The PDK used here is ASAP7 with modified .lib files: the timing, capacitance and power values were changed, while the .lef, .gds and wire RC files are unchanged. All results below are for the modified .lib, and differ from what the original PDK gives.

$ cat src/rtl/dmux8_scheduler.sv
// dmux8_scheduler: round-robin 1-to-8 demux delivering one held word per transaction,
// with per-channel acknowledge timeout, sticky error flags and a delivery counter.
module dmux8_scheduler #(
    parameter int DATA_W  = 1,
    parameter int TIMEOUT = 15
) (
    input  logic              clk,
    input  logic              rst,
    input  logic              in_valid,
    input  logic [DATA_W-1:0] in_data,
    output logic              in_ready,
    input  logic [7:0]        en_mask,
    input  logic [7:0]        out_ack,
    output logic [7:0]        out_valid,
    output logic [DATA_W-1:0] out_data,
    output logic [2:0]        sel,
    output logic [7:0]        err,
    input  logic              err_clr,
    output logic [7:0]        xfer_cnt
);
    typedef enum logic {IDLE, SEND} state_t;
    state_t     state;
    logic [2:0] ptr;
    logic [2:0] pick;
    logic [7:0] wait_cnt;
    logic       accept;
    logic       ack;
    logic       tmo;
    // descending scan so the lowest offset from ptr wins
    always_comb begin
        pick = ptr;
        for (int i = 7; i >= 0; i--)
            if (en_mask[ptr + 3'(i)]) pick = ptr + 3'(i);
    end
    assign in_ready = !rst && state == IDLE && |en_mask;
    assign accept   = in_valid && in_ready;
    assign ack      = state == SEND && out_ack[sel];
    assign tmo      = state == SEND && !out_ack[sel] && wait_cnt == 8'(TIMEOUT - 1);
    always_ff @(posedge clk or posedge rst) begin
        if (rst) begin
            state     <= IDLE;
            ptr       <= '0;
            sel       <= '0;
            out_valid <= '0;
            out_data  <= '0;
            err       <= '0;
            xfer_cnt  <= '0;
            wait_cnt  <= '0;
        end else begin
            err <= (err_clr ? 8'd0 : err) | (tmo ? 8'd1 << sel : 8'd0);
            if (state == IDLE) begin
                if (accept) begin
                    state     <= SEND;
                    out_data  <= in_data;
                    sel       <= pick;
                    out_valid <= 8'd1 << pick;
                    wait_cnt  <= '0;
                end
            end else if (ack || tmo) begin
                state     <= IDLE;
                out_valid <= '0;
                ptr       <= sel + 3'd1;
                xfer_cnt  <= ack ? xfer_cnt + 8'd1 : xfer_cnt;
            end else begin
                wait_cnt <= wait_cnt + 8'd1;
            end
        end
    end
endmodule

$ cat config.mk
export PLATFORM = asap7
export DESIGN_NAME = dmux8_scheduler
export DESIGN_NICKNAME = d
export VERILOG_FILES = /design/src/rtl/dmux8_scheduler.sv
export SDC_FILE = /design/constraint.sdc
export NUM_CORES = 1
export LEC_CHECK = 0
export BUFFER_PORTS_ARGS = -buffer_cell BUFx4_ASAP7_75t_R
export CAP_MARGIN = 20
export CORE_ASPECT_RATIO = 0.75
export CORE_MARGIN = 1
export CORE_UTILIZATION = 49
export CORNER = TC
export CTS_CLUSTER_SIZE = 14
export DETAILED_ROUTE_END_ITERATION = 8
export PLACE_DENSITY_LB_ADDON = 0.05
export SYNTH_ARGS = -nofsm -noshare
export SYNTH_HDL_FRONTEND = slang
export SYNTH_SLANG_ARGS = --single-unit
export TC_NLDM_LIB_FILES = /design/modified/asap7sc7p5t_AO_RVT_TT_nldm_211120.lib /design/modified/asap7sc7p5t_INVBUF_RVT_TT_nldm_220122.lib /design/modified/asap7sc7p5t_OA_RVT_TT_nldm_211120.lib /design/modified/asap7sc7p5t_SIMPLE_RVT_TT_nldm_211120.lib /design/modified/asap7sc7p5t_SEQ_RVT_TT_nldm_220123.lib
export TNS_END_PERCENT = 10
$ cat constraint.sdc
# times in ps, capacitances in fF
create_clock -name clk -period 371 [get_ports clk]
set_input_delay 74.2 -clock clk [delete_from_list [all_inputs] [get_ports clk]]
set_output_delay 74.2 -clock clk [all_outputs]
set_load 2 [all_outputs]
$ cat asap7_excerpts/config.mk
# Some lines of asap7/config.mk
# A value set with ?= is a default, which the design's own settings replace.
export DONT_USE_CELLS          = *x1p*_ASAP7* *xp*_ASAP7*
export DONT_USE_CELLS          += SDF* ICG*
export MIN_ROUTING_LAYER       ?= M2
export MIN_CLK_ROUTING_LAYER   ?= M4
export MAX_ROUTING_LAYER       ?= M7
$ cat asap7_excerpts/tech.lef
# Some lines of asap7/lef/asap7_tech_1x_201209.lef
LAYER M1
  TYPE ROUTING ;
  DIRECTION VERTICAL ;
  PITCH 0.036 ;
  WIDTH 0.018 ;
END M1
LAYER M2
  TYPE ROUTING ;
  DIRECTION HORIZONTAL ;
  WIDTH 0.018 ;
  PITCH 0.045 0.036 ;
END M2
LAYER M3
  TYPE ROUTING ;
  DIRECTION VERTICAL ;
  PITCH 0.036 ;
  WIDTH 0.018 ;
END M3
LAYER M4
  TYPE ROUTING ;
  DIRECTION HORIZONTAL ;
  PITCH 0.048 ;
  WIDTH 0.024 ;
END M4
LAYER M5
  TYPE ROUTING ;
  DIRECTION VERTICAL ;
  PITCH 0.048 ;
  WIDTH 0.024 ;
END M5
LAYER M6
  TYPE ROUTING ;
  DIRECTION HORIZONTAL ;
  PITCH 0.064 ;
  WIDTH 0.032 ;
END M6
LAYER M7
  TYPE ROUTING ;
  DIRECTION VERTICAL ;
  PITCH 0.064 ;
  WIDTH 0.032 ;
  TYPE ROUTING ;
  DIRECTION VERTICAL ;
END M7
# Some lines of asap7/lef/asap7sc7p5t_28_R_1x_220121a.lef
SITE asap7sc7p5t
  CLASS CORE ;
  SIZE 0.054 BY 0.270 ;
END asap7sc7p5t
$ cat asap7_excerpts/setRC.tcl
# Some lines of asap7/setRC.tcl
# kohm/um and fF/um, for estimates until the routed wires are extracted.
set_layer_rc -layer M2 -resistance 4.62311E-02 -capacitance 1.84542E-01
set_layer_rc -layer M3 -resistance 3.63251E-02 -capacitance 1.53955E-01
set_layer_rc -layer M4 -resistance 2.03083E-02 -capacitance 1.89434E-01
set_layer_rc -layer M5 -resistance 1.93005E-02 -capacitance 1.71593E-01
set_layer_rc -layer M6 -resistance 1.18619E-02 -capacitance 1.76146E-01
set_layer_rc -layer M7 -resistance 1.25311E-02 -capacitance 1.47030E-01
set_wire_rc -signal -resistance 3.23151E-02 -capacitance 1.73323E-01
set_wire_rc -clock -resistance 5.13971E-02 -capacitance 1.44549E-01
$ cat asap7_excerpts/modified/cells.lib
/* modified .lib (not the original values) */
/* Excerpt of the modified library that the flow read. It holds, for a selection of cell families,
   the type with the most total area after synthesis (run 1). It also covers part of the worst setup
   path after layout (run 1). Delay tables are given for some arcs of that path, cut to the rows and
   columns near its slews and loads. The other tables are samples, cut to their first index points.
   Units and nominal conditions, the same in each file, are given once. Other cells, attributes and
   tables are omitted. */
/* /design/modified/asap7sc7p5t_AO_RVT_TT_nldm_211120.lib (modified) */
library (asap7sc7p5t_AO_RVT_TT_nldm_211120) {
  delay_model : table_lookup;
  capacitive_load_unit (1,ff);
  leakage_power_unit : "1pW";
  time_unit : "1ps";
  voltage_unit : "1V";
  nom_voltage : 0.7;
  lu_table_template (delay_template_7x7_x1) {
    variable_1 : input_net_transition;
    variable_2 : total_output_net_capacitance;
  }
  power_lut_template (power_template_7x7_x1) {
    variable_1 : input_transition_time;
    variable_2 : total_output_net_capacitance;
  }
  cell (AO32x1_ASAP7_75t_R) {
    area : 0.11664;
    leakage_power () {
      value : 109.432;
    }
    pin (Y) {
      direction : output;
      function : "(A1 * A2 * A3) + (B1 * B2)";
      max_capacitance : 46.08;
      internal_power () {
        related_pin : "B2";
        when : "(!A1 * !A2 * !A3 * B1)";
        rise_power (power_template_7x7_x1) {
          index_1 ("5, 10");
          index_2 ("0.72, 1.44");
          values ( \
            "0.10376, 0.107524", \
            "0.101211, 0.104931" \
          );
        }
      }
    }
    pin (A1) {
      direction : input;
      capacitance : 0.477279;
    }
    pin (A2) {
      direction : input;
      capacitance : 0.396028;
    }
    pin (A3) {
      direction : input;
      capacitance : 0.442061;
    }
    pin (B1) {
      direction : input;
      capacitance : 0.420898;
    }
    pin (B2) {
      direction : input;
      capacitance : 0.381076;
    }
  }
  cell (AOI211x1_ASAP7_75t_R) {
    area : 0.17496;
    pin (Y) {
      direction : output;
      function : "(!A1 * !B * !C) + (!A2 * !B * !C)";
      max_capacitance : 46.08;
      timing () {
        related_pin : "A1";
        timing_sense : negative_unate;
        timing_type : combinational;
        cell_fall (delay_template_7x7_x1) {
          index_1 ("80, 160");
          index_2 ("1.44, 2.88, 5.76");
          values ( \
            "25.0862, 32.3367, 45.5717", \
            "33.0216, 41.9651, 57.4677" \
          );
        }
      }
    }
    pin (A1) {
      direction : input;
      capacitance : 0.780284;
    }
    pin (A2) {
      direction : input;
      capacitance : 0.859805;
    }
    pin (B) {
      direction : input;
      capacitance : 0.836638;
    }
    pin (C) {
      direction : input;
      capacitance : 0.91598;
    }
  }
}
/* /design/modified/asap7sc7p5t_INVBUF_RVT_TT_nldm_220122.lib (modified) */
library (asap7sc7p5t_INVBUF_RVT_TT_nldm_211120) {
  lu_table_template (delay_template_7x7_x1) {
    variable_1 : input_net_transition;
    variable_2 : total_output_net_capacitance;
  }
  cell (BUFx2_ASAP7_75t_R) {
    area : 0.0729;
    leakage_power () {
      value : 113.234;
    }
    pin (Y) {
      direction : output;
      function : "A";
      max_capacitance : 92.16;
    }
    pin (A) {
      direction : input;
      capacitance : 0.577021;
    }
  }
  cell (BUFx6f_ASAP7_75t_R) {
    area : 0.1458;
    pin (Y) {
      direction : output;
      function : "A";
      max_capacitance : 184.32;
      timing () {
        related_pin : "A";
        timing_sense : positive_unate;
        timing_type : combinational;
        cell_fall (delay_template_7x7_x1) {
          index_1 ("20, 40");
          index_2 ("23.04, 46.08");
          values ( \
            "34.9708, 48.1605", \
            "41.4693, 54.6417" \
          );
        }
      }
    }
    pin (A) {
      direction : input;
      capacitance : 1.2991;
    }
  }
  cell (INVx1_ASAP7_75t_R) {
    area : 0.04374;
    leakage_power () {
      value : 56.2747;
    }
    pin (Y) {
      direction : output;
      function : "!A";
      max_capacitance : 46.08;
      timing () {
        related_pin : "A";
        timing_sense : negative_unate;
        timing_type : combinational;
        cell_rise (delay_template_7x7_x1) {
          index_1 ("40, 80");
          index_2 ("5.76, 11.52, 23.04, 46.08");
          values ( \
            "28.3729, 44.3842, 76.5366, 141.142", \
            "38.5669, 55.3468, 87.3513, 151.596" \
          );
        }
      }
    }
    pin (A) {
      direction : input;
      capacitance : 0.60133;
    }
  }
}
/* /design/modified/asap7sc7p5t_OA_RVT_TT_nldm_211120.lib (modified) */
library (asap7sc7p5t_OA_RVT_TT_nldm_211120) {
  lu_table_template (delay_template_7x7_x1) {
    variable_1 : input_net_transition;
    variable_2 : total_output_net_capacitance;
  }
  cell (OA211x2_ASAP7_75t_R) {
    area : 0.11664;
    leakage_power () {
      value : 185.382;
    }
    pin (Y) {
      direction : output;
      function : "(A1 * B * C) + (A2 * B * C)";
      max_capacitance : 92.16;
    }
    pin (A1) {
      direction : input;
      capacitance : 0.458806;
    }
    pin (A2) {
      direction : input;
      capacitance : 0.485894;
    }
    pin (B) {
      direction : input;
      capacitance : 0.370183;
    }
    pin (C) {
      direction : input;
      capacitance : 0.380187;
    }
  }
  cell (OAI21x1_ASAP7_75t_R) {
    area : 0.11664;
    pin (Y) {
      direction : output;
      function : "(!A1 * !A2) + (!B)";
      max_capacitance : 46.08;
      timing () {
        related_pin : "A1";
        timing_sense : negative_unate;
        timing_type : combinational;
        cell_fall (delay_template_7x7_x1) {
          index_1 ("20, 40");
          index_2 ("0.72, 1.44, 2.88, 5.76");
          values ( \
            "11.1935, 13.9072, 18.7036, 27.6436", \
            "13.8881, 17.208, 22.8555, 32.6215" \
          );
        }
      }
    }
    pin (A1) {
      direction : input;
      capacitance : 1.04566;
    }
    pin (A2) {
      direction : input;
      capacitance : 0.895347;
    }
    pin (B) {
      direction : input;
      capacitance : 1.17565;
    }
  }
}
/* /design/modified/asap7sc7p5t_SIMPLE_RVT_TT_nldm_211120.lib (modified) */
library (asap7sc7p5t_SIMPLE_RVT_TT_nldm_211120) {
  lu_table_template (delay_template_7x7_x1) {
    variable_1 : input_net_transition;
    variable_2 : total_output_net_capacitance;
  }
  power_lut_template (power_template_7x7_x1) {
    variable_1 : input_transition_time;
    variable_2 : total_output_net_capacitance;
  }
  cell (AND2x2_ASAP7_75t_R) {
    area : 0.08748;
    leakage_power () {
      value : 149.786;
    }
    pin (Y) {
      direction : output;
      function : "(A * B)";
      max_capacitance : 92.16;
      timing () {
        related_pin : "A";
        timing_sense : positive_unate;
        timing_type : combinational;
        cell_rise (delay_template_7x7_x1) {
          index_1 ("5, 10, 20");
          index_2 ("1.44, 2.88, 5.76");
          values ( \
            "16.4821, 19.5214, 24.8019", \
            "17.5095, 20.5397, 25.8405", \
            "19.4677, 22.4926, 27.7799" \
          );
        }
      }
      internal_power () {
        related_pin : "B";
        rise_power (power_template_7x7_x1) {
          index_1 ("5, 10, 20");
          index_2 ("1.44, 2.88, 5.76");
          values ( \
            "0.215369, 0.22512, 0.235103", \
            "0.211209, 0.220853, 0.231065", \
            "0.203716, 0.209313, 0.218219" \
          );
        }
      }
    }
    pin (A) {
      direction : input;
      capacitance : 0.565491;
    }
    pin (B) {
      direction : input;
      capacitance : 0.615797;
    }
  }
  cell (NAND2x1_ASAP7_75t_R) {
    area : 0.08748;
    leakage_power () {
      value : 107.658;
    }
    pin (Y) {
      direction : output;
      function : "(!A) + (!B)";
      max_capacitance : 46.08;
      timing () {
        related_pin : "B";
        timing_sense : negative_unate;
        timing_type : combinational;
        cell_rise (delay_template_7x7_x1) {
          index_1 ("20, 40");
          index_2 ("0.72, 1.44");
          values ( \
            "14.7723, 18.6257", \
            "19.7312, 24.9887" \
          );
        }
      }
    }
    pin (A) {
      direction : input;
      capacitance : 0.841656;
    }
    pin (B) {
      direction : input;
      capacitance : 0.841781;
    }
  }
  cell (NOR3x1_ASAP7_75t_R) {
    area : 0.16038;
    leakage_power () {
      value : 118.981;
    }
    pin (Y) {
      direction : output;
      function : "(!A * !B * !C)";
      max_capacitance : 46.08;
      timing () {
        related_pin : "A";
        timing_sense : negative_unate;
        timing_type : combinational;
        cell_rise (delay_template_7x7_x1) {
          index_1 ("5, 10, 20");
          index_2 ("0.72, 1.44, 2.88");
          values ( \
            "9.98805, 13.2447, 19.5706", \
            "11.456, 14.803, 21.0819", \
            "14.0685, 17.9175, 24.2233" \
          );
        }
      }
    }
    pin (A) {
      direction : input;
      capacitance : 1.40795;
    }
    pin (B) {
      direction : input;
      capacitance : 1.36768;
    }
    pin (C) {
      direction : input;
      capacitance : 1.32166;
    }
  }
  cell (OR3x1_ASAP7_75t_R) {
    area : 0.08748;
    leakage_power () {
      value : 122.495;
    }
    pin (Y) {
      direction : output;
      function : "(A) + (B) + (C)";
      max_capacitance : 46.08;
      timing () {
        related_pin : "B";
        timing_sense : positive_unate;
        timing_type : combinational;
        cell_fall (delay_template_7x7_x1) {
          index_1 ("40, 80, 160");
          index_2 ("2.88, 5.76");
          values ( \
            "43.2579, 53.1728", \
            "50.1126, 60.3209", \
            "60.2645, 70.647" \
          );
        }
      }
    }
    pin (A) {
      direction : input;
      capacitance : 0.65066;
    }
    pin (B) {
      direction : input;
      capacitance : 0.608368;
    }
    pin (C) {
      direction : input;
      capacitance : 0.608683;
    }
  }
  cell (TIEHIx1_ASAP7_75t_R) {
    area : 0.04374;
    leakage_power () {
      value : 0.710235;
    }
    pin (H) {
      direction : output;
      function : "1";
    }
  }
  cell (XNOR2x2_ASAP7_75t_R) {
    area : 0.16038;
    leakage_power () {
      value : 222.345;
    }
    pin (Y) {
      direction : output;
      function : "(A * B) + (!A * !B)";
      max_capacitance : 92.16;
      timing () {
        related_pin : "A";
        timing_sense : positive_unate;
        timing_type : combinational;
        when : "B";
        cell_rise (delay_template_7x7_x1) {
          index_1 ("5, 10");
          index_2 ("1.44, 2.88, 5.76");
          values ( \
            "17.6518, 20.6308, 25.7467", \
            "18.5825, 21.5612, 26.6781" \
          );
        }
      }
    }
    pin (A) {
      direction : input;
      capacitance : 1.10883;
    }
    pin (B) {
      direction : input;
      capacitance : 1.072;
    }
  }
}
/* /design/modified/asap7sc7p5t_SEQ_RVT_TT_nldm_220123.lib (modified) */
library (asap7sc7p5t_SEQ_RVT_TT_nldm_220123) {
  lu_table_template (delay_template_7x7) {
    variable_1 : input_net_transition;
    variable_2 : total_output_net_capacitance;
  }
  power_lut_template (passive_power_template_7x1) {
    variable_1 : input_transition_time;
  }
  cell (DFFASRHQNx1_ASAP7_75t_R) {
    area : 0.37908;
    leakage_power () {
      value : 334.724;
    }
    pin (QN) {
      direction : output;
      function : "IQN";
      max_capacitance : 46.08;
      timing () {
        related_pin : "CLK";
        timing_sense : non_unate;
        timing_type : rising_edge;
        cell_fall (delay_template_7x7) {
          index_1 ("20, 40, 80");
          index_2 ("0.72, 1.44");
          values ( \
            "45.3343, 49.9414", \
            "49.8041, 54.4167", \
            "56.2813, 60.9091" \
          );
        }
      }
    }
    pin (CLK) {
      direction : input;
      capacitance : 0.407351;
      internal_power () {
        when : "(!D * !RESETN * !SETN * !QN)";
        rise_power (passive_power_template_7x1) {
          index_1 ("5, 10, 20");
          values ( \
            "0.291045, 0.287878, 0.282559" \
          );
        }
      }
    }
    pin (D) {
      direction : input;
      capacitance : 0.494278;
    }
    pin (RESETN) {
      direction : input;
      capacitance : 0.651015;
    }
    pin (SETN) {
      direction : input;
      capacitance : 0.949916;
    }
    ff (IQN,IQNN) {
      clear : "!SETN";
      clocked_on : "CLK";
      next_state : "!D";
      preset : "!RESETN";
    }
  }
}
Results with the modified .lib:
; Word-level counts from Yosys, hierarchy flattened
; Index checks and enable logic that the tools add are counted.
[classes]
addsub = 10
multipliers = 0
div_mod_pow = 0
magnitude_cmp = 9
n_eq_ne = 3
shift = 2
muxes = 37
bitwise_logic = 2
reduce_logical = 16
[op_table]
columns = cell, count
row1 = $mux 8, 8
row2 = $lt 3x4->1 const B, 9
row3 = $bmux 1 s3, 9
row4 = $mux 3, 8
row5 = $add 8x1->8 const B, 2
row6 = $shl 1x3->8 const A, 2
row7 = $add 3x3->3 const B, 4
row8 = $mux 1, 12
row9 = $eq 8x4->1 const B, 1
row10 = $or 8x8->8, 1
row11 = $reduce_and 2->1, 4
row12 = $reduce_or 8->1, 1
row13 = $add 3x1->3 const B, 2
row14 = $add 3x2->3 const B, 2
row15 = $logic_and 1x1->1, 6
row16 = $reduce_and 3->1, 1
row17 = $logic_not 1->1, 2
row18 = $ne 2x1->1 const B, 1
row19 = $ne 2x2->1 const B, 1
row20 = $reduce_bool 2->1, 1
row21 = $logic_or 1x1->1, 1
row22 = $not 1->1, 1
[totals]
register_bits = 40
latchBits = 0
ram_bits = 0
mem_bits_ro = 0
mem_count = 0

; Logic depth before layout (Yosys ltp)
; Gate-level depths: netlist (run 1).
[logic_depth]
ltp_word = 14
mapped_depth = 11
ltp_nobuf = 8

; Least setup slack after synthesis (run 1)
; No wires, ideal clock.
[synth_path]
path_kind = input port to flip-flop
from = in rst
to = reg wait_cnt[5]
setup_time_ps = 14.6
arrival_ps = 367.6
required_ps = 356.4
path_slack_ps = -11.2
path_stages = 7
n_path_buf = 0
path_cell_list = INVx1 > AND3x1 > NAND2x1 > OA31x2 > OR4x1 > XOR2x2 > AND2x2
[synth_via]
elab_chain_cells = 6
[synth_lines]
columns = item, line_no
row1 = start: declaration, 8  ; input logic rst,
row2 = $logic_not 1->1 (no line), -
row3 = $logic_and 1x1->1 (2 in series), 35  ; assign in_ready = !rst && state == IDLE && |en_mask;
row4 = via in_ready, 11  ; output logic in_ready,
row5 = $logic_and 1x1->1, 36  ; assign accept = in_valid && in_ready;
row6 = $reduce_bool 2->1 (no line), -
row7 = $reduce_and 2->1 (no line), -
row8 = end signal: assignment, 65  ; wait_cnt <= wait_cnt + 8'd1;
row9 = end: declaration, 25  ; logic [7:0] wait_cnt;
; The timed path passes the listed nets, and every way through them passes these cells.
; A chain may end at the register's enable or synchronous reset.

; Worst setup path after layout (run 1)
[layout_path]
from = reg ptr[1]
to = reg out_valid[3]
[layout_via]
elab_chain_cells = 14
[layout_lines]
columns = item, line_no
row1 = start: declaration, 23  ; logic [2:0] ptr;
row2 = start signal: assignment, 62  ; ptr <= sel + 3'd1;
row3 = $add 3x3->3, 33  ; if (en_mask[ptr + 3'(i)]) pick = ptr + 3'(i);
row4 = $bmux 1 s3, 33
row5 = $mux 1 (not written as such), 33
row6 = $mux 3 (7 in series), 33
row7 = $mux 3 (*), 33
row8 = $shl 1x3->8 (*), 56  ; out_valid <= 8'd1 << pick;
row9 = $mux 8 (*), 52  ; if (accept) begin
row10 = $mux 8 (*), 51  ; if (state == IDLE) begin
row11 = end signal: assignment, 56
row12 = end: declaration, 14  ; output logic [7:0] out_valid,
; Every way passes the cells marked *; elsewhere a longest branch is shown, timed or not. The select of a mux whose other input is x is not followed.

; The excerpt's cells in the synthesized netlist (run 1)
[synth_cells_by_type]
columns = cell, count, total_area_um2
row1 = DFFASRHQNx1, 40, 15.163
row2 = AND2x2, 23, 2.012
row3 = AO32x1, 17, 1.983
row4 = OA211x2, 17, 1.983
row5 = BUFx2, 27, 1.968
row6 = INVx1, 42, 1.837
row7 = XNOR2x2, 11, 1.764
row8 = NAND2x1, 19, 1.662
row9 = OAI21x1, 13, 1.516
row10 = OR3x1, 13, 1.137
row11 = AOI211x1, 4, 0.700
row12 = NOR3x1, 3, 0.481
row13 = BUFx6f, 2, 0.292
row14 = TIEHIx1, 1, 0.044
row15 = types not in the excerpt (25), 107, 12.787
row16 = all cells, 339, 45.329

; Cell delays on the worst setup path of the routed design (run 1)
; With extracted wires. A load is pins plus wire; the timer also models wire resistance, so a delay can differ from the table's value at that load.
[layout_launch]
path_kind = flip-flop to flip-flop
launch_clk_at_ps = 56.9
[layout_arcs]
columns = cell, pins, edges, wire_delay_in_ps, input_slew_ps, load_fF, arc_delay_ps
row1 = DFFASRHQNx1, CLK to QN, rise to fall, 0.0, 21.8, 1.31, 49.5
row2 = BUFx6f, A to Y, fall to fall, 0.0, 20.8, 27.49, 34.5
row3 = INVx1, A to Y, fall to rise, 1.3, 42.0, 12.36, 46.2
row4 = AOI211x1, A1 to Y, rise to fall, 2.4, 84.3, 4.47, 39.9
row5 = OR3x1, B to Y, fall to fall, 0.9, 56.2, 3.50, 48.0
row6 = NAND2x1, B to Y, fall to rise, 0.1, 30.8, 0.63, 16.8
row7 = OA211x2, A1 to Y, rise to rise, 0.1, 17.9, 2.64, 35.5
row8 = OAI21x1, A1 to Y, rise to fall, 0.3, 21.0, 2.76, 18.4
row9 = NAND2x1, A to Y, fall to rise, 0.3, 26.2, 2.66, 28.7
row10 = AO32x1, A1 to Y, rise to rise, 0.2, 36.2, 0.67, 22.6
[layout_capture]
arrival_ps = 402.7
required_ps = 415.2
path_slack_ps = 12.5

Results with the modified .lib:
==> results.json, run 1 <==
{
  "core-area_sq_um": 89.7,
  "netlist_instances": 339,
  "hpwl_um": 701,
  "drv_slew": 0,
  "vias": 3372,
  "hold_viol": 0,
  "cap_viol_max_count": 0,
  "ys_seq_area_share_pct": 33.5,
  "clkSinkCount": 40,
  "rsz0062_at_grt": "false",
  "layout_common_cells": "BUFx4, INVx1, DFFASRHQNx1, TIEHIx1, AND2x2",
  "synthDistinctLibCells": 39,
  "max_freq_mhz": 2790,
  "max_stage_delay_ps": 50,
  "die_w_um": 13.1,
  "clk_pin_slew_ps": 24,
  "path_cells": "BUFx6f -> INVx1 -> AOI211x1 -> OR3x1 -> NAND2x1 -> OA211x2 -> OAI21x1 -> NAND2x1 -> AO32x1",
  "track_usage_pct": 8.32,
  "synth_warnings": 1,
  "fp.dieH_um": 10.3,
  "powerDensity_nw_per_um2": 20900,
  "cts-root-buf": "BUFx4",
  "crit_required_ps": 415,
  "cts_buffers": 5,
  "initial_core_util_pct": 50.6,
  "cts_resized": 0,
  "synth.area.top_cells": "DFFASRHQNx1, AND2x2, AO32x1",
  "synth_seq_cells": 40,
  "via_per_inst": 7.16,
  "fin_setup_tns_ps": 0,
  "cp-startpoint": "ptr[1]$_DFFE_PP0P_",
  "slowest_stage": "DFFASRHQNx1",
  "max_slew.worst_pin.slew_ps": 110,
  "critPathKind": "register to register",
  "syn_area_sq_um": 45.3,
  "grt.overflow.total": 0,
  "diodes": 0,
  "portBuffers": 49,
  "yosysTopAreaCell": "DFFASRHQNx1",
  "status": "finished clean",
  "layout-drive-gt1-share_pct": 37.2,
  "p_leak_nw": 39.5,
  "tritoncts": "done",
  "drtAntennaViolNets": 0,
  "hp-class": "primary input to register",
  "relSlewSlack_pct": 65.7,
  "layout_setup_ws_ps": 12.5,
  "fin_crit_sh_pct": 96.6,
  "peakVddDrop_v": 0.00899,
  "wl_per_cell_um": 1.90,
  "skew_ps": 3.51,
  "totalWireLength_um": 896,
  "layout_commonest_cell": "BUFx4",
  "path_max_fanout": 37,
  "fillCellCount": 494,
  "drcViolationCount": 0,
  "hold_buffers": 0,
  "critPathArrivalTime_ps": 403,
  "cts_buffer_depth": 2,
  "cp_common_cell": "NAND2x1",
  "cts_setup_buffers": 0,
  "grt_pass1_wl_mm": 1.48,
  "cp-end-kind": "register",
  "post-place-ws_ps": 16.1,
  "clock_latency_ps": 58,
  "avgSynthCellArea_sq_um": 0.134,
  "die-area_sq_um": 135,
  "start_kind": "register",
  "cts.htree.levels": 2,
  "worstHoldStart": "err_clr",
  "reg2reg_from": "ptr[1]$_DFFE_PP0P_",
  "gp_congestion": 0.580,
  "grt_start_max_net_pins": 41,
  "synthToLayoutAreaGrowth_pct": 17.1,
  "setup_viol": 0,
  "synth_top_cell_area_share_pct": 33.5,
  "first_iter_violations": 57,
  "rows": 30,
  "grt_pass1_vias": 3001,
  "r2r_setup_slack_ps": 13,
  "num-nets-final": 431,
  "first_pass_iters": 3,
  "io_pins": 50,
  "period_needed_ps": 358
}
-- per-stage QoR --
stage          utilization [%]  hold slack, ps  power [mW]  cells  cell area (sq um)
4_1_cts                   59.2            48.8        1.11    471               53.1
2_1_floorplan                -            53.2       0.923    378               47.0
6_report                  59.2            48.4        1.11    471               53.1
3_5_place_dp              58.2            49.1        1.02    463               52.2
3_3_place_gp              58.2            49.2        1.02    463               52.2
5_1_grt                   59.2            48.6        1.15    471               53.1
-- cell families after synthesis --
logic type	synth area share (%)
buffers and inverters	9.94
DFF	33.5
and+or+nand+nor	21.0
AOI/OAI and AO/OA	29.1
xor gates and xnor gates	6.40
other	0.0965
-- metal layers --
layer	vias up	global-route usage, %	wire length [um]
M1	1293	-	-
M2	1828	22.9	392
M3	227	12.9	361
M4	24	4.38	124
M5	0	1.39	17
M6	0	0	0
M7	-	0	0
-- final timing paths --
check	cells past startpoint	endpoint
max in group asynchronous	3	xfer_cnt[5]$_DFFE_PP0P_
hold / removal	3	err[6]$_DFF_PP0_
hold reg to reg	2	xfer_cnt[7]$_DFFE_PP0P_
min in group asynchronous	3	wait_cnt[1]$_DFFE_PP0P_
setup / recovery	9	out_valid[3]$_DFFE_PP0P_
setup reg to reg	9	out_valid[3]$_DFFE_PP0P_
-- layout make-up --
type	count	area [sq um]	share of cell area [%]
tap	60	1.75	3.30
timing repair buffer	57	5.88	11.1
clock inverter	1	0.0729	0.137
sequential	40	15.2	28.6
clock buffer	7	0.860	1.62
inverter	44	2.00	3.76
tie	40	1.75	3.30
multi-input combinational	222	25.6	48.3
-- power breakdown --
group	internal (mW)	switching, mW
Sequential	0.163	0.0342
Clock	0.0460	0.0391
Combinational	0.442	0.383
Total	0.652	0.456
-- Yosys cell counts, drive strengths merged --
| master | number |
|---|---|
| AND2 | 23 |
| AND3 | 19 |
| AND4 | 4 |
| AND5 | 1 |
| AO21 | 17 |
| AO211 | 7 |
| AO22 | 1 |
| AO221 | 1 |
| AO31 | 2 |
| AO32 | 17 |
| AO33 | 1 |
| AOI21 | 4 |
| AOI211 | 4 |
| AOI221 | 2 |
| BUF | 32 |
| DFFASRHQN | 40 |
| INV | 44 |
| NAND2 | 19 |
| NAND3 | 2 |
| NOR2 | 4 |
| NOR3 | 3 |
| OA21 | 8 |
| OA211 | 17 |
| OA22 | 1 |
| OA31 | 2 |
| OA33 | 1 |
| OAI21 | 13 |
| OAI22 | 4 |
| OR2 | 6 |
| OR3 | 13 |
| OR4 | 6 |
| OR5 | 2 |
| TIEHI | 1 |
| XNOR2 | 12 |
| XOR2 | 6 |
-- critical path: cells and delay by family, from the launching register on --
kind	cells	cell delay (ps)
compound gates	4	116
flops	1	50
buf+inv	2	81
simple gates	3	94
-- sequential cells by signal (all words and copies together) (netlist names) --
name,count
err,8
out_data,1
out_valid,8
ptr,3
sel,3
state,1
wait_cnt,8
xfer_cnt,8
No activity file was read; power rests on OpenSTA's default activity.
==> run 2, diff against run 1 <==
Clock period 371 ps to 410 ps, I/O delays scaled along.
Results with the modified .lib:
==> run 2 against run 1 <==
- sequential power is 6% lower
- global-route usage barely moved
- sequential share of layout area increased by 0.33 points
- combinational power shrank 11%
- total power down 12%
- routed wire length grew 2.7%
- register-to-register slack better by 40 ps
- die area stayed put
- fmax increased by 0.21%
- critical endpoint is now out_valid[2]$_DFFE_PP0P_
- final cell count fell by 0.64%
==> results.json, run 2 (synthesized netlist as in run 1, its figures left out) <==
{
  "track_usage_pct": 8.35,
  "via_per_inst": 7.12,
  "grt_pass1_vias": 2911,
  "first_iter_violations": 64,
  "use_m3_pct": 13.2,
  "fillCellCount": 504,
  "post-place-ws_ps": 46.9,
  "wl_m4_um": 125,
  "grt.busiest_layer": "M2",
  "reg2reg_from": "ptr[1]$_DFFE_PP0P_",
  "r2r_setup_slack_ps": 52,
  "path_max_fanout": 37,
  "holdWs_ps": 48.6,
  "hold_viol": 0,
  "totalWireLength_um": 920,
  "layout_setup_ws_ps": 52.3,
  "cts.htree.levels": 2,
  "status": "finished clean",
  "fin_crit_sh_pct": 87.3,
  "wl_m3_um": 377,
  "start_kind": "register",
  "use_m4_pct": 3.83,
  "die-area_sq_um": 135,
  "path_cells": "BUFx6f -> INVx1 -> AOI211x1 -> OR3x1 -> NAND2x1 -> OA211x2 -> OAI21x1 -> NAND2x1 -> AO32x1",
  "fin_cells": 468,
  "skew_ps": 3.07,
  "grt_start_max_net_pins": 41,
  "rsz0062_at_grt": "false",
  "cts_resized": 0,
  "core-area_sq_um": 89.7,
  "sequentialPowerShare_pct": 19.0,
  "clk_pin_slew_ps": 22,
  "peakVddDrop_v": 0.00613,
  "crit_required_ps": 453,
  "cp_common_cell": "NAND2x1",
  "setup_viol": 0,
  "layout-drive-gt1-share_pct": 36.5,
  "hp-class": "register to register",
  "grt.overflow.total": 0,
  "fp.dieH_um": 10.3,
  "num-nets-final": 429,
  "cts-root-buf": "BUFx4",
  "powerDensity_nw_per_um2": 18700,
  "critPathKind": "register to register",
  "drv_slew": 0,
  "worstRegToRegCells": 9,
  "layout_common_cells": "BUFx4, INVx1, DFFASRHQNx1, TIEHIx1, AND2x2",
  "holdPathStages": 2,
  "tritoncts": "done",
  "p_int_uw": 569,
  "rows": 30,
  "max_freq_mhz": 2800,
  "wl_per_cell_um": 1.97,
  "p_clk_share_pct": 6.0,
  "relSlewSlack_pct": 65.5,
  "gp_congestion": 0.560,
  "cap_viol_max_count": 0,
  "clkSinkCount": 40,
  "portBuffers": 49,
  "cts_setup_buffers": 0,
  "clock_latency_ps": 56,
  "cts_buffer_depth": 2,
  "hold_buffers": 0,
  "drtAntennaViolNets": 0,
  "synthToLayoutAreaGrowth_pct": 15.8,
  "routedLengthm2_um": 404,
  "use_m2_pct": 23.5,
  "max_slew.worst_pin.slew_ps": 110,
  "vias": 3330,
  "critPathArrivalTime_ps": 400,
  "drcViolationCount": 0,
  "r2r_end": "out_valid[2]$_DFFE_PP0P_",
  "cts_buffers": 5,
  "p_leak_nw": 38.7,
  "diodes": 0,
  "fin_setup_tns_ps": 0,
  "power_frac_comb_pct": 74.9,
  "slowest_stage": "DFFASRHQNx1",
  "die_w_um": 13.1,
  "period_needed_ps": 358,
  "placed_cells": 461,
  "switching_share_pct": 41.9,
  "initial_core_util_pct": 50.6,
  "grt_pass1_wl_mm": 1.47,
  "io_pins": 50,
  "first_pass_iters": 4,
  "min_to": "xfer_cnt[7]$_DFFE_PP0P_",
  "cp-end-kind": "register",
  "max_stage_delay_ps": 50,
  "p_switching_uw": 411,
  "hpwl_um": 720,
  "worstHoldStart": "xfer_cnt[7]$_DFFE_PP0P_",
  "layout_commonest_cell": "BUFx4"
}
[run 2: changes by cell type in the layout (fill, tap and decap cells not counted)]
cell    delta
BUFx6f     -2
BUFx2      +1
BUFx8      -2
INVx1      +1
INVx3      -1
[run 2: stage by stage]
stage                     instance area [sq um]  utilization, %  power, mW
after floorplan                            47.0               -      0.836
after global placement                     51.8            57.8      0.920
after detailed placement                   51.8            57.8      0.923
after CTS                                  52.5            58.5      0.981
after global routing                       52.5            58.5       1.02
final                                      52.5            58.5      0.980
[run 2: how the worst max path moves through the flow]
| stage | from | endpoint | slack, ps |
|---|---|---|---|
| floorplan | rst | wait_cnt[5]$_DFFE_PP0P_ | 20 |
| global placement | en_mask[5] | out_valid[5]$_DFFE_PP0P_ | 51 |
| detailed placement | en_mask[5] | out_valid[1]$_DFFE_PP0P_ | 47 |
| CTS | ptr[1]$_DFFE_PP0P_ | out_valid[0]$_DFFE_PP0P_ | 58 |
| global route | ptr[1]$_DFFE_PP0P_ | out_valid[3]$_DFFE_PP0P_ | 41 |
| finish | ptr[1]$_DFFE_PP0P_ | out_valid[2]$_DFFE_PP0P_ | 52 |
[run 2: per-layer routing]
| metal | vias to the layer above | part of all wire, % |
|---|---|---|
| M5 | 0 | 1.4 |
| M1 | 1287 | - |
| M4 | 23 | 14 |
| M3 | 215 | 41 |
| M2 | 1805 | 44 |
| M7 | - | 0 |
| M6 | 0 | 0 |
[run 2: final cells by class]
| type | instances | area, sq um | share of cell area, % |
|---|---|---|---|
| Inverter | 44 | 1.98 | 3.78 |
| Clock inverter | 1 | 0.0583 | 0.111 |
| Timing Repair Buffer | 55 | 5.58 | 10.6 |
| Tap cell | 60 | 1.75 | 3.33 |
| Multi-Input combinational cell | 222 | 25.6 | 48.8 |
| Sequential cell | 40 | 15.2 | 28.9 |
| Tie cell | 40 | 1.75 | 3.33 |
| Clock buffer | 6 | 0.583 | 1.11 |
[run 2: power groups by stage]
stage                     logic [mW]  registers, mW  clock network, mW
after floorplan                0.665          0.171                  0
after global placement         0.730          0.189                  0
after detailed placement       0.733          0.189                  0
after CTS                      0.734          0.187             0.0599
after global routing           0.766          0.189             0.0632
final                          0.734          0.186             0.0593
[run 2: worst max-delay path: cells and delay by family, from the launching register on]
family                 cells  cell delay, ps
AOI/OAI and AO/OA          4             113
buffers and inverters      2              79
DFF                        1              50
and+or+nand+nor            3              94
==> run 3, diff against run 2 <==
Settings changed: ABC_AREA set to 1, HOLD_SLACK_MARGIN set to 5.0.
Results with the modified .lib:
==> run 3 against run 2 <==
- sequential share of layout area increased by 0.47 points
- final cell count grew 4.3%
- critical path depth increased by 4
- register-to-register slack gained 2 ps
- clock power about the same
- worst hold slack improved by 1.2 ps
- fmax increased by 0.45%
- synthesized area decreased by 2.0%
- via count decreased by 4.7%
- non-clock buffer count shrank 4
- critical path type unchanged
==> results.json, run 3 <==
{
  "peakVddDrop_v": 0.00836,
  "grt_start_max_net_pins": 41,
  "drv_slew": 0,
  "core-area_sq_um": 88.8,
  "num-nets-final": 449,
  "drcViolationCount": 0,
  "cts-root-buf": "BUFx4",
  "ys_seq_area_share_pct": 34.1,
  "first_pass_iters": 3,
  "highest_layer": "M5",
  "cap_viol_max_count": 0,
  "cp-end-kind": "register",
  "async_flop_share_pct": 100,
  "hpwl_um": 684,
  "cts_resized": 0,
  "rows": 30,
  "wl_m3_um": 384,
  "synth_seq_cells": 40,
  "clkSinkCount": 40,
  "vias": 3173,
  "cts_setup_buffers": 0,
  "hold_buffers": 0,
  "diodes": 0,
  "cts_buffers": 5,
  "routedLengthm2_um": 350,
  "hold_viol": 0,
  "path_max_fanout": 14,
  "synth_ff_type": "DFFASRHQNx1",
  "totalWireLength_um": 838,
  "synth.most_common_cell": "INVx1",
  "rsz0062_at_grt": "false",
  "setup_viol": 0,
  "skew_ps": 3.14,
  "clock_latency_ps": 56,
  "synth_warnings": 1,
  "drtAntennaViolNets": 0,
  "die-area_sq_um": 133,
  "worstHoldStart": "err[2]$_DFF_PP0_",
  "fillCellCount": 529,
  "syn_area_sq_um": 44.4,
  "yosys-top-cells-count": "INVx1, DFFASRHQNx1, NAND2x1",
  "avgSynthCellArea_sq_um": 0.127,
  "synth_top_cell_area_share_pct": 34.1,
  "p_leak_nw": 38.1,
  "powerDensity_nw_per_um2": 19000,
  "synthDistinctLibCells": 36,
  "reg2reg_from": "sel[0]$_DFFE_PP0P_",
  "fp.dieH_um": 10.2,
  "wl_per_cell_um": 1.72,
  "first_iter_violations": 66,
  "gp_congestion": 0.571,
  "critPathArrivalTime_ps": 399,
  "layout_common_cells": "INVx1, BUFx4, DFFASRHQNx1, TIEHIx1, NAND2x1",
  "portBuffers": 49,
  "clk_pin_slew_ps": 22,
  "wl_m4_um": 74,
  "cp-startpoint": "sel[0]$_DFFE_PP0P_",
  "layout_commonest_cell": "INVx1",
  "holdWs_ps": 49.8,
  "grt.overflow.total": 0,
  "relSlewSlack_pct": 60.8,
  "tritoncts": "done",
  "yosysTopAreaCell": "DFFASRHQNx1",
  "synthToLayoutAreaGrowth_pct": 16.3,
  "status": "finished clean",
  "hp-class": "register to register",
  "period_needed_ps": 356,
  "layout-drive-gt1-share_pct": 29.4,
  "grt_pass1_vias": 2880,
  "track_usage_pct": 7.91,
  "die_w_um": 13.0,
  "grt_pass1_wl_mm": 1.34,
  "cts_buffer_depth": 2,
  "critPathKind": "register to register",
  "initial_core_util_pct": 50.0,
  "io_pins": 50,
  "start_kind": "register",
  "cts.htree.levels": 2,
  "max_freq_mhz": 2810,
  "via_per_inst": 6.50,
  "fin_setup_tns_ps": 0,
  "crit_required_ps": 453,
  "synth.area.top_cells": "DFFASRHQNx1, AOI21x1, NAND2x1",
  "max_slew.worst_pin.slew_ps": 125,
  "netlist_instances": 350,
  "fin_crit_sh_pct": 86.9
}
run 3: changes by cell type after synthesis, sizes merged, moves of 10 or more:
cell	delta
OR3	-12
NAND2	+18
INV	+31
OA211	-16
BUF	-13
AOI21	+27
AO21	+12
XNOR2	-10
run 3: final timing paths:
kind | slack (ps) | depth (start not counted) | end
max reg2reg | 54 | 13 | wait_cnt[5]$_DFFE_PP0P_
min | 50 | 2 | err[2]$_DFF_PP0_
min reg2reg | 50 | 2 | err[2]$_DFF_PP0_
min in group asynchronous | 75 | 3 | err[7]$_DFF_PP0_
max in group asynchronous | 301 | 3 | out_valid[7]$_DFFE_PP0P_
max | 54 | 13 | wait_cnt[5]$_DFFE_PP0P_
run 3: stage by stage:
step | setup WS, ps | power [mW] | cells | utilization [%] | area [sq um]
2_1_floorplan | 28.5 | 0.855 | 389 | - | 46.1
3_3_place_gp | 65.7 | 0.923 | 481 | 57.4 | 51.0
3_5_place_dp | 62.0 | 0.926 | 481 | 57.4 | 51.0
4_1_cts | 57.3 | 0.986 | 488 | 58.2 | 51.6
5_1_grt | 42.6 | 1.02 | 488 | 58.2 | 51.6
6_report | 53.9 | 0.984 | 488 | 58.2 | 51.6
run 3: worst max-delay path: stages (launching register included):
cell and delay [ps]:
DFFASRHQNx1 90, NOR2x2 36, AO22x1 25, OAI21x1 15
AND2x4 21, NOR2x2 16, INVx3 11, NAND2x2 16
INVx2 19, AO21x2 34, AND2x2 25, AO21x1 14
NAND2x1 11, INVx2 5
run 3: area by class of cell:
class | count | area [sq um] | area share, %
clock buffer | 6 | 0.583 | 1.13
clock inverter | 1 | 0.0583 | 0.113
inverter | 75 | 3.50 | 6.78
multi-input combinational | 215 | 23.7 | 45.8
sequential | 40 | 15.2 | 29.4
tap | 60 | 1.75 | 3.39
tie | 40 | 1.75 | 3.39
timing repair buffer | 51 | 5.18 | 10.0
run 3: metal layers:
layer	vias up	GRT usage (%)
M7	-	0
M6	0	0
M5	0	1.69
M4	40	2.46
M3	164	14.5
M2	1732	20.0
M1	1237	-
run 3: power breakdown:
group	leakage, nW	total, mW	internal, mW	switching (mW)
Clock	0.608	0.0595	0.0266	0.0329
Sequential	7.27	0.199	0.157	0.0425
Combinational	30.2	0.725	0.346	0.379
run 3: cells by family after synthesis:
family                    synth area share [%]
AOI/OAI and AO/OA                         27.3
and+or+nand+nor                           20.6
buffers and inverters                     12.5
DFF                                       34.1
xor gates and xnor gates                  5.42
other                                   0.0985
